[src/rtl/rom_burst_arbiter.sv]
// rom_burst_arbiter: grants one of two burst requesters access to a single-port async ROM.
// Define ROM_ARB_RR_EN for round-robin arbitration; the default build uses fixed priority (port 0 wins).
module rom_burst_arbiter #(
    parameter int ADDRWIDTH = 4,
    parameter int DATAWIDTH = 8,
    parameter int LENWIDTH  = 4
) (
    input  logic                 iClk,
    input  logic                 iRst_n,
    input  logic                 iReq0,
    input  logic                 iReq1,
    input  logic [ADDRWIDTH-1:0] iAddr0,
    input  logic [ADDRWIDTH-1:0] iAddr1,
    input  logic [LENWIDTH-1:0]  iLen0,
    input  logic [LENWIDTH-1:0]  iLen1,
    output logic                 oGnt0,
    output logic                 oGnt1,
    output logic                 oValid0,
    output logic                 oValid1,
    output logic                 oLast0,
    output logic                 oLast1,
    output logic [DATAWIDTH-1:0] oData0,
    output logic [DATAWIDTH-1:0] oData1,
    output logic                 oBusy,
    output logic [ADDRWIDTH-1:0] oRomAddr,
    input  logic [DATAWIDTH-1:0] iRomData
);
    typedef enum logic {IDLE, BURST} state_t;
    state_t               state, state_nxt;
    logic [ADDRWIDTH-1:0] raddr, raddr_nxt;
    logic [LENWIDTH-1:0]  rcount, rcount_nxt;
    logic                 rowner, rowner_nxt;
    logic [DATAWIDTH-1:0] rdata;
    logic [1:0]           rvalid, rvalid_nxt, rlast, rlast_nxt;
    logic                 idle;
    assign idle = state == IDLE;
`ifdef ROM_ARB_RR_EN
    logic rprio;
    always_ff @(posedge iClk or negedge iRst_n) begin
        if (!iRst_n)
            rprio <= 1'b0;
        else if (oGnt0 || oGnt1)
            rprio <= oGnt0;
    end
    // a lone requester wins regardless of the pointer
    assign oGnt0 = idle && iReq0 && (!iReq1 || !rprio);
    assign oGnt1 = idle && iReq1 && (!iReq0 || rprio);
`else
    assign oGnt0 = idle && iReq0;
    assign oGnt1 = idle && iReq1 && !iReq0;
`endif
    always_comb begin
        state_nxt  = state;
        raddr_nxt  = raddr;
        rcount_nxt = rcount;
        rowner_nxt = rowner;
        rvalid_nxt = 2'b00;
        rlast_nxt  = 2'b00;
        if (idle) begin
            if (oGnt0 || oGnt1) begin
                state_nxt  = BURST;
                raddr_nxt  = oGnt0 ? iAddr0 : iAddr1;
                rcount_nxt = oGnt0 ? iLen0 : iLen1;
                rowner_nxt = oGnt1;
            end
        end else begin
            raddr_nxt  = raddr + ADDRWIDTH'(1);
            rvalid_nxt = rowner ? 2'b10 : 2'b01;
            if (rcount == '0) begin
                rlast_nxt = rvalid_nxt;
                state_nxt = IDLE;
            end else
                rcount_nxt = rcount - LENWIDTH'(1);
        end
    end
    always_ff @(posedge iClk or negedge iRst_n) begin
        if (!iRst_n) begin
            state  <= IDLE;
            raddr  <= '0;
            rcount <= '0;
            rowner <= 1'b0;
            rdata  <= '0;
            rvalid <= 2'b00;
            rlast  <= 2'b00;
        end else begin
            state  <= state_nxt;
            raddr  <= raddr_nxt;
            rcount <= rcount_nxt;
            rowner <= rowner_nxt;
            rvalid <= rvalid_nxt;
            rlast  <= rlast_nxt;
            if (!idle)
                rdata <= iRomData;
        end
    end
    assign oValid0  = rvalid[0];
    assign oValid1  = rvalid[1];
    assign oLast0   = rlast[0];
    assign oLast1   = rlast[1];
    assign oData0   = rdata;
    assign oData1   = rdata;
    assign oBusy    = !idle;
    assign oRomAddr = raddr;
endmodule

[config.mk]
export PLATFORM = asap7
export DESIGN_NAME = rom_burst_arbiter
export DESIGN_NICKNAME = d
export VERILOG_FILES = /design/src/rtl/rom_burst_arbiter.sv
export SDC_FILE = /design/constraint.sdc
export NUM_CORES = 1
export LEC_CHECK = 0
export BUFFER_PORTS_ARGS = -buffer_cell BUFx2_ASAP7_75t_R
export CAP_MARGIN = 25
export CELL_PAD_IN_SITES_DETAIL_PLACEMENT = 0
export CELL_PAD_IN_SITES_GLOBAL_PLACEMENT = 1
export CORE_MARGIN = 1.2
export CORE_UTILIZATION = 37
export CORNER = TC
export DETAILED_ROUTE_END_ITERATION = 10
export HOLD_SLACK_MARGIN = 12.0
export PLACE_DENSITY_LB_ADDON = 0.15
export SLEW_MARGIN = 30
export SYNTH_ARGS = -nofsm -noshare
export SYNTH_HDL_FRONTEND = slang
export SYNTH_SLANG_ARGS = --single-unit
[constraint.sdc]
# times in ps, capacitances in fF
create_clock -name iClk -period 295 [get_ports iClk]
set_clock_uncertainty 5 [all_clocks]
set_input_delay 29.5 -clock iClk [delete_from_list [all_inputs] [get_ports iClk]]
set_output_delay 29.5 -clock iClk [all_outputs]
set_load 3 [all_outputs]
# Word-level counts from Yosys, hierarchy flattened
# Index checks and enable logic that the tools add are counted.
word_totals:
  reg_bits: 22
  input_bits: 28
  output_inout_bits: 27
  word_cells: 34
classes:
  add_sub_neg: 2
  eq_ne: 1
  mux: 14
  bitwise_logic: 1
  n_reduce_logical: 9
ops:
  columns: ["cell", "count"]
  rows:
  - ["$mux W4", 7]
  - ["$mux W2", 4]
  - ["$add A4 B1 Y4 const B", 1]
  - ["$logic_not A4 Y1", 1]
  - ["$reduce_and A2 Y1", 2]
  - ["$sub A4 B1 Y4 const B", 1]
  - ["$logic_and A1 B1 Y1", 3]
  - ["$mux W1", 3]
  - ["$ne A2 B2 Y1 const B", 1]
  - ["$reduce_bool A2 Y1", 1]
  - ["$logic_not A1 Y1", 1]
  - ["$logic_or A1 B1 Y1", 1]
  - ["$not A1 Y1", 1]

# Longest topological paths before layout
# Gate-level depths: netlist of the first run.
logic_depth:
  ltp_word: 6
  ltp_mapped: 4

# Least setup slack after synthesis of the first run
# No wires, ideal clock.
synth_timing:
  path_kind: "reg-to-reg"
  start: "register state"
  end: "register rcount[0]"
  setup_time_ps: 28.2
  t_arrival_ps: 188.7
  required_ps: 261.8
  setup_slack_ps: 73.1
  path_stages_with_launch: 5
  path_buffers: 1
  cell_sequence: "DFFASRHQNx1 > BUFx2 > NOR2x1 > OR4x2 > OAI21x1"
synth_between:
  elab_chain_cells: 6
  elab_cells_between_ends: 11
synth_lines:
  columns: ["element", "line_no", "rtl"]
  rows:
  - ["from (decl)", "29", "state_t state, state_nxt;"]
  - ["from (signal assigned)", "86", "state <= state_nxt;"]
  - ["$not A1 Y1 (no source line)", null, null]
  - ["$logic_and A1 B1 Y1 (2 in a row)", "50", "assign oGnt1 = idle && iReq1 && !iReq0;"]
  - ["$logic_or A1 B1 Y1", "60", "if (oGnt0 || oGnt1) begin"]
  - ["$reduce_bool A2 Y1 (no source line)", null, null]
  - ["$reduce_and A2 Y1 (no source line)", null, null]
  - ["to (signal assigned)", "88", "rcount <= rcount_nxt;"]
  - ["to (decl)", "31", "logic [LENWIDTH-1:0] rcount, rcount_nxt;"]
# Several ways; a longest one is shown, not always the timed one. The select of a mux whose other input is x is not followed.
# A chain may end at the register's enable or synchronous reset.

# Worst setup path in the final report of the first run
layout_timing:
  start: "register state"
  end: "output port oGnt1"
layout_between:
  elab_chain_cells: 3
layout_lines:
  columns: ["element", "line_no", "rtl"]
  rows:
  - ["$not A1 Y1 (no source line)", null, null]
  - ["$logic_and A1 B1 Y1 (2 in a row)", "50", null]
  - ["to (decl)", "17", "output logic oGnt1,"]
# Every way passes these cells.

==> results_dict.tcl, run 1 <==
set metrics [dict create \
    dr.pass1.iters 3 \
    r2r_cells 4 \
    gp_congestion 0.5114 \
    ys_seq_area_frac 0.4759 \
    syn_area_um2 17.53 \
    p_sw_frac 0.4056 \
    clock-sinks 22 \
    seqPwrFrac 0.353 \
    worstMarginPinSlew_ps 98.05 \
    hold_slack_ps 11.13 \
    grt_setup_unrepaired "false" \
    p_leak_nw 17.39 \
    synthTopCellsByArea "DFFASRHQNx1 (48%), AO21x1 (8.0%), AND2x2 (7.0%)" \
    die_area_um2 86.16 \
    clock_latency_ps 50 \
    maxSlewViolCount 0 \
    fin_crit_sh 0.9092 \
    synthTopCellsByCount "INVx1 (23), DFFASRHQNx1 (22), AO21x1 (16)" \
    syn_to_final_growth_pct 42.85 \
    ir_drop_uv 3004 \
    power_density_nw_per_um2 18800 \
    critPathKind "flip-flop to output port" \
    synth-adder-area-share 0 \
    vias 1447 \
    critPathLaunchType "flip-flop" \
    cts_buffers 3 \
    synthSimpleGateAreaFrac 0.2022 \
    port-buffer-count 54 \
    synth_cells 132 \
    switching_power_uw 190.9 \
    clkPwrFrac 0.088 \
    min_period_ps 268.2 \
    synth_ff_type "DFFASRHQNx1" \
    worst_r2r_endpoint "rcount[2]" \
    yosysUniqueCellTypes 26 \
    num_rows 24 \
    cts_buffer_depth 2 \
    setup_viol 0 \
    synth.top_cell.area_share 0.4759 \
    cp_max_fo 14 \
    grt_first_pass_wirelength_um 662 \
    boundaryPins 55 \
    synth_comb_area_leader "compound AO/OA/AOI/OAI gates" \
    ant_nets 0 \
    post_drt_wl_per_cell_um 1.456 \
    r2r_slack_ps 61 \
    routed_wl_um 396 \
    crit_arrival_ps 234 \
    core_um2 44.09 \
    rr_startpoint "state" \
    root_buffer "BUFx2" \
    synth_compound_area_frac 0.2038 \
    slew_headroom 0.6936 \
    final-hold-violation-count 0 \
    track_usage 0.05900 \
    htreeDepth 1 \
    synth_area_per_cell_um2 0.1328 \
    grt_start_max_net_pins 23 \
    finalPower_uw 470.5 \
    synthXorXnorAreaFrac 0 \
    fmax_ghz 3.728 \
    drtIter0Drc 11 \
    async_reset_ff_frac 1.000 \
    cp-end-kind "output port" \
    final_layout_size_suffix_gt1_frac 0.5223 \
    cts.clk_slew.worst_paths_ps 43 \
    start_util 0.3975 \
    drc_errors 0 \
    hp-class "primary input to async pin" \
    p_int_uw 279.7 \
    ys_ff_latch 22 \
    die_x_um 9.282 \
    viasPerCell 5.320 \
    dp_hpwl_um 309.4 \
    ctsResizeCount 0 \
    die_h_um 9.282 \
    tns_ps 0 \
    diodes 0 \
    synth_most_common_cell "INVx1" \
    combinationalPowerShare 0.560 \
    grt_pass1_vias 1457 \
    yosys_warnings 1 \
    drv_cap 0 \
    fin_util 0.5678 \
    final_net_count 253 \
    crit_required_ps 261 \
    yosys.area.top_type "DFFASRHQNx1" \
    cts_tree "done" \
    grt_overflow 0 \
    outcome "finished clean" \
]
## state kept, by name (all words and copies together) (netlist names)
| name | flops |
|---|---|
| oData0 | 8 |
| rcount | 4 |
| rvalid | 2 |
| rlast | 2 |
| state | 1 |
| oRomAddr | 4 |
| rowner | 1 |
## worst max path at each step
stage	start	endpoint	slack, ps	cells after the start
6_report	state	oGnt1	27	3
5_1_grt	state	oGnt1	17	3
4_1_cts	state	oGnt1	26	3
3_5_place_dp	state	rcount[0]	63	4
3_3_place_gp	state	rcount[0]	66	4
2_1_floorplan	state	rcount[0]	73	4
## routing by layer
metal,GRT usage,up-vias,wire [µm]
M7,0,-,0
M6,0,0,0
M5,0.02339,0,21
M4,0.02439,23,38
M3,0.1177,89,189
M2,0.1216,755,147
M1,-,580,-
## cell usage in the layout, fill, tap and decap left out
| master | n |
|---|---|
| AND2x2 | 14 |
| AND3x1 | 2 |
| AND3x2 | 2 |
| AND3x4 | 1 |
| AO21x1 | 16 |
| AO22x2 | 1 |
| AO32x1 | 3 |
| AOI21x1 | 1 |
| BUFx2 | 80 |
| BUFx3 | 2 |
| DFFASRHQNx1 | 22 |
| INVx1 | 23 |
| INVx2 | 1 |
| INVx3 | 2 |
| NAND2x1 | 6 |
| NOR2x1 | 2 |
| NOR2x2 | 1 |
| NOR3x1 | 1 |
| OA211x2 | 4 |
| OA21x2 | 7 |
| OAI21x1 | 2 |
| OAI22x1 | 1 |
| OR2x2 | 1 |
| OR3x1 | 6 |
| OR4x2 | 1 |
| TIEHIx1 | 22 |
## power by group through the flow
stage	Sequential, mW	Clock (mW)	Combinational (mW)
finish	0.166	0.0412	0.263
global route	0.169	0.0446	0.278
CTS	0.166	0.0418	0.266
detailed placement	0.169	0	0.260
global placement	0.169	0	0.257
floorplan	0.166	0	0.204
## metrics by stage
step	area [µm²]	setup slack, ps	instances
floorplan	18.44	73.07	153
global placement	23.07	66.05	245
detailed placement	23.07	63.16	245
CTS	25.03	25.82	272
global route	25.03	16.75	272
finish	25.03	26.78	272
## cells by family (layout without fill, tap and decap cells)
kind of cell / Yosys count / after routing
flip-flops: 22 / 22
AND/OR/NAND/NOR: 37 / 37
buffers and inverters: 37 / 108
AO/OA/AOI/OAI: 35 / 35
other: 1 / 22
## timing repair
action | CTS | global route
hold endpoints to repair | 34 | 0
hold buffers | 23 | 0
setup buffers | 0 | 0
## critical path: stages (launching register included)
cell	delay (ps)
DFFASRHQNx1	80
BUFx3	41
AND3x1	36
BUFx2	26
## layout make-up
type                            count  area (µm²)
Fill cell                         237       19.06
Sequential cell                    22       8.340
Multi-Input combinational cell     72       7.115
Timing Repair Buffer               79       5.788
Tap cell                           48       1.400
Inverter                           25       1.137
Tie cell                           22      0.9623
Clock buffer                        3      0.2187
Clock inverter                      1     0.07290
Power figures use the tool's default switching activity.
==> run 2, diff against run 1 <==
--- a/config.mk
+++ b/config.mk
@@ -6,12 +6,12 @@
 export NUM_CORES = 1
 export LEC_CHECK = 0
-export BUFFER_PORTS_ARGS = -buffer_cell BUFx2_ASAP7_75t_R
 export CAP_MARGIN = 25
 export CELL_PAD_IN_SITES_DETAIL_PLACEMENT = 0
 export CELL_PAD_IN_SITES_GLOBAL_PLACEMENT = 1
 export CORE_MARGIN = 1.2
-export CORE_UTILIZATION = 37
+export CORE_UTILIZATION = 46
 export CORNER = TC
 export DETAILED_ROUTE_END_ITERATION = 10
+export DONT_BUFFER_PORTS = 1
 export HOLD_SLACK_MARGIN = 12.0
 export PLACE_DENSITY_LB_ADDON = 0.15
==> constraint.sdc (replaced) <==
# times in ps, capacitances in fF
create_clock -name iClk -period 295 [get_ports iClk]
set_clock_uncertainty 5 [all_clocks]
set_input_delay 59 -clock iClk [delete_from_list [all_inputs] [get_ports iClk]]
set_output_delay 59 -clock iClk [all_outputs]
set_load 3 [all_outputs]
==> run 2 against run 1 <==
Compared with the run above: sequential power about the same; die area shrank 15%; worst setup slack worse by 13 ps; critical endpoint is now oGnt0; wire length decreased by 6.6%; design area down 20%.
==> results_dict.tcl, run 2 (synthesis gave the netlist of run 1 again) <==
set metrics [dict create \
    ir_drop_uv 4584 \
    clock_latency_ps 49 \
    slew_headroom 0.7011 \
    drtIter0Drc 48 \
    cp-end-kind "output port" \
    cts_buffer_depth 2 \
    cp_max_fo 15 \
    drc_errors 0 \
    viasPerCell 6.084 \
    layout_common_cells "INVx1 (23), DFFASRHQNx1 (22), TIEHIx1 (22), AO21x1 (16)" \
    drv_cap 0 \
    root_buffer "BUFx2" \
    clock-sinks 22 \
    worstMarginPinSlew_ps 95.65 \
    tns_ps 0 \
    slowest_delay_ps 80 \
    combinationalPowerShare 0.504 \
    p_leak_nw 12.58 \
    final_layout_size_suffix_gt1_frac 0.3228 \
    num_rows 22 \
    seqPwrFrac 0.398 \
    setup_viol 0 \
    worstPathCellList "BUFx3 -> NAND2x1 -> INVx1" \
    dp_hpwl_um 273.8 \
    final_net_count 187 \
    port-buffer-count 0 \
    ant_nets 0 \
    die_x_um 8.572 \
    routed_wl_um 370 \
    power_density_nw_per_um2 20720 \
    htreeDepth 1 \
    gp_congestion 0.4874 \
    cts_tree "done" \
    cts_buffers 3 \
    syn_to_final_growth_pct 14.73 \
    critPathKind "flip-flop to output port" \
    maxSlewViolCount 0 \
    crit_arrival_ps 217 \
    grt_first_pass_wirelength_um 623 \
    crit_path_top_delay_cell "DFFASRHQNx1" \
    clkPwrFrac 0.097 \
    min_period_ps 281.0 \
    fmax_ghz 3.559 \
    die_h_um 8.572 \
    fin_util 0.5547 \
    fin_crit_sh 0.9524 \
    vias 1229 \
    outcome "finished clean" \
    core_um2 36.25 \
    boundaryPins 55 \
    p_int_uw 239.1 \
    die_area_um2 73.48 \
    grt_pass1_vias 1251 \
    largest_reg_flops 8 \
    post_drt_wl_per_cell_um 1.832 \
    switching_power_uw 177.4 \
    diodes 0 \
    dr.pass1.iters 2 \
    hp-class "primary input to flip-flop" \
    p_sw_frac 0.4258 \
    crit_required_ps 231 \
    grt_setup_unrepaired "false" \
    final-hold-violation-count 0 \
    start_util 0.4835 \
    grt_start_max_net_pins 23 \
    grt_overflow 0 \
    final_common_cell "INVx1" \
    cts.clk_slew.worst_paths_ps 40 \
    critPathLaunchType "flip-flop" \
    track_usage 0.06537 \
]
-- run 2: cell types whose count changed in the layout (fill, tap and decap cells not counted) --
cell | before | now
BUFx2 | 80 | 14
-- run 2: layer usage --
layer,GRT usage,routed length (µm),vias to the layer above
M1,-,-,448
M2,0.1342,128,635
M3,0.1245,169,104
M4,0.03159,47,42
M5,0.03063,24,0
M6,0,0,0
M7,0,0,-
-- run 2: repair_timing --
item	4_1_cts	5_1_grt
gates resized for setup	0	0
hold endpoints to repair	31	0
hold buffers	11	0
setup buffers	0	0
-- run 2: path summary, 6_finish.rpt --
kind | slack [ps] | from | to | depth (start not counted)
min in group asynchronous | 27 | iRst_n | oRomAddr[1] | 2
hold / removal | 16 | iRomData[2] | oData0[2] | 2
hold reg to reg | 55 | rowner | rvalid[1] | 1
max in group asynchronous | 232 | iRst_n | oData0[0] | 2
setup / recovery | 14 | state | oGnt0 | 3
setup reg to reg | 49 | state | rcount[0] | 4
-- run 2: final cells by class --
| class | instances | area [µm²] |
|---|---|---|
| clock buffer | 3 | 0.2187 |
| multi-input combinational | 72 | 7.115 |
| clock inverter | 1 | 0.07290 |
| tie | 22 | 0.9623 |
| inverter | 25 | 1.137 |
| fill | 212 | 16.14 |
| tap | 44 | 1.283 |
| sequential | 22 | 8.340 |
| timing repair buffer | 13 | 0.9769 |
-- run 2: worst max-delay path, delay by kind of cell, from the launching register on --
family | cells | cell delay [ps]
DFF | 1 | 80
buffers and inverters | 2 | 62
and+or+nand+nor | 1 | 24
-- run 2: per-stage QoR --
stage	cells	setup slack (ps)	cell area (µm²)	power, mW	hold slack, ps
after detailed placement	187	50.13	19.01	0.3761	33.27
after floorplan	153	73.07	18.44	0.3701	32.84
after CTS	202	13.40	20.11	0.4191	14.70
after global placement	187	54.69	19.01	0.3725	33.24
final	202	14.03	20.11	0.4165	16.08
after global routing	202	5.233	20.11	0.4355	12.48
-- run 2: power groups by stage --
stage	logic, mW	registers, mW	clock network, mW
after floorplan	0.204	0.166	0
after global placement	0.204	0.168	0
after detailed placement	0.207	0.169	0
after CTS	0.212	0.166	0.0417
after global routing	0.223	0.169	0.0438
final	0.210	0.166	0.0405
==> run 3, diff against run 2 <==
MAX_ROUTING_LAYER = M5   (was unset)
==> run 3 against run 2 <==
Compared with the run above: wire length up 0.27%; core utilization unchanged; power about the same; first-iteration DRC count down 10%; via count unchanged; sequential power about the same; largest cell class unchanged.
==> results_dict.tcl, run 3 (synthesis gave the netlist of run 1 again) <==
set metrics [dict create \
    final-hold-violation-count 0 \
    cp_max_fo 15 \
    port-buffer-count 0 \
    num_rows 22 \
    clock_latency_ps 48 \
    grt_setup_unrepaired "false" \
    track_usage 0.08496 \
    power_density_nw_per_um2 20710 \
    clock-sinks 22 \
    critPathKind "flip-flop to output port" \
    p_sw_frac 0.4256 \
    seqPwrFrac 0.399 \
    layout_common_cells "INVx1 (23), DFFASRHQNx1 (22), TIEHIx1 (22), AO21x1 (16)" \
    fin_util 0.5547 \
    crit_arrival_ps 216 \
    ir_drop_uv 4587 \
    die_area_um2 73.48 \
    boundaryPins 55 \
    post_drt_wl_per_cell_um 1.837 \
    worstMarginPinSlew_ps 96.09 \
    switching_power_uw 177.2 \
    core_um2 36.25 \
    finalWorstSetupSlack_ps 14.66 \
    die_h_um 8.572 \
    cts.clk_slew.worst_paths_ps 40 \
    layout.cells.non_filler 202 \
    vias 1229 \
    dr.pass1.iters 2 \
    cts_buffers 3 \
    cts_buffer_depth 2 \
    hp-class "primary input to flip-flop" \
    crit_required_ps 231 \
    combinationalPowerShare 0.505 \
    slew_headroom 0.6997 \
    fmax_ghz 3.567 \
    grt_first_pass_wirelength_um 622 \
    cts_tree "done" \
    dpl.cell_count 187 \
    grt_start_max_net_pins 23 \
    min_period_ps 280.3 \
    htreeDepth 1 \
    final_common_cell "INVx1" \
    fin_crit_sh 0.9503 \
    drtIter0Drc 43 \
    setup_viol 0 \
    drc_errors 0 \
    start_util 0.4835 \
    finalPower_uw 416.3 \
    die_x_um 8.572 \
    root_buffer "BUFx2" \
    outcome "finished clean" \
    diodes 0 \
    tns_ps 0 \
    ctsResizeCount 0 \
    final_net_count 187 \
    largest_reg_flops 8 \
    p_leak_nw 12.58 \
    ant_nets 0 \
    dp_hpwl_um 273.8 \
    dp_worst_setup_slack_ps 50.10 \
    postCtsHoldBufs 11 \
    cp-end-kind "output port" \
    routed_wl_um 371 \
    maxSlewViolCount 0 \
    cts_setup_buffers 0 \
    clkPwrFrac 0.096 \
    hold_slack_ps 16.06 \
    grt_pass1_vias 1243 \
    final_layout_size_suffix_gt1_frac 0.3228 \
    grt_overflow 0 \
    critPathLaunchType "flip-flop" \
    syn_to_final_growth_pct 14.73 \
    gp_congestion 0.5266 \
    final_cell_area_um2 20.11 \
    placed_area_um2 19.01 \
    p_int_uw 239.1 \
    viasPerCell 6.084 \
    drv_cap 0 \
]
-- run 3: cell counts in the layout (fill, tap and decap cells not counted) --
Identical to the previous run, type by type.
-- run 3: path summary, 6_finish.rpt --
path,start,end,slack (ps),cells after the start
max,state,oGnt0,15,3
min,iRomData[2],oData0[2],16,2
max reg2reg,state,rcount[0],49,4
min reg2reg,rowner,rvalid[1],55,1
max in group asynchronous,iRst_n,oData0[0],232,2
min in group asynchronous,iRst_n,oRomAddr[1],27,2
-- run 3: layout make-up --
| cell class | instances | area, µm² |
|---|---|---|
| timing repair buffer | 13 | 0.9769 |
| clock buffer | 3 | 0.2187 |
| multi-input combinational | 72 | 7.115 |
| sequential | 22 | 8.340 |
| fill | 212 | 16.14 |
| tap | 44 | 1.283 |
| inverter | 25 | 1.137 |
| clock inverter | 1 | 0.07290 |
| tie | 22 | 0.9623 |
-- run 3: worst max-delay path, cell delays in order, from the launching register on --
cell and delay, ps:
DFFASRHQNx1 80, BUFx3 41, NAND2x1 24, INVx1 21
-- run 3: per-layer routing --
layer  vias up  routed length [µm]  part of all wire  GRT usage
M2         633                 133              0.36     0.1366
M3         110                 170              0.46     0.1249
M5           0                  23             0.062    0.03006
M7           -                   0                 0          -
M1         448                   -                 -          -
M6           0                   0                 0          -
M4          38                  43              0.12    0.02832
-- run 3: power groups by stage --
stage	logic, mW	registers, mW	clock network [mW]
floorplan	0.204	0.166	0
global placement	0.204	0.168	0
detailed placement	0.207	0.169	0
CTS	0.212	0.166	0.0417
global route	0.223	0.169	0.0436
finish	0.210	0.166	0.0401
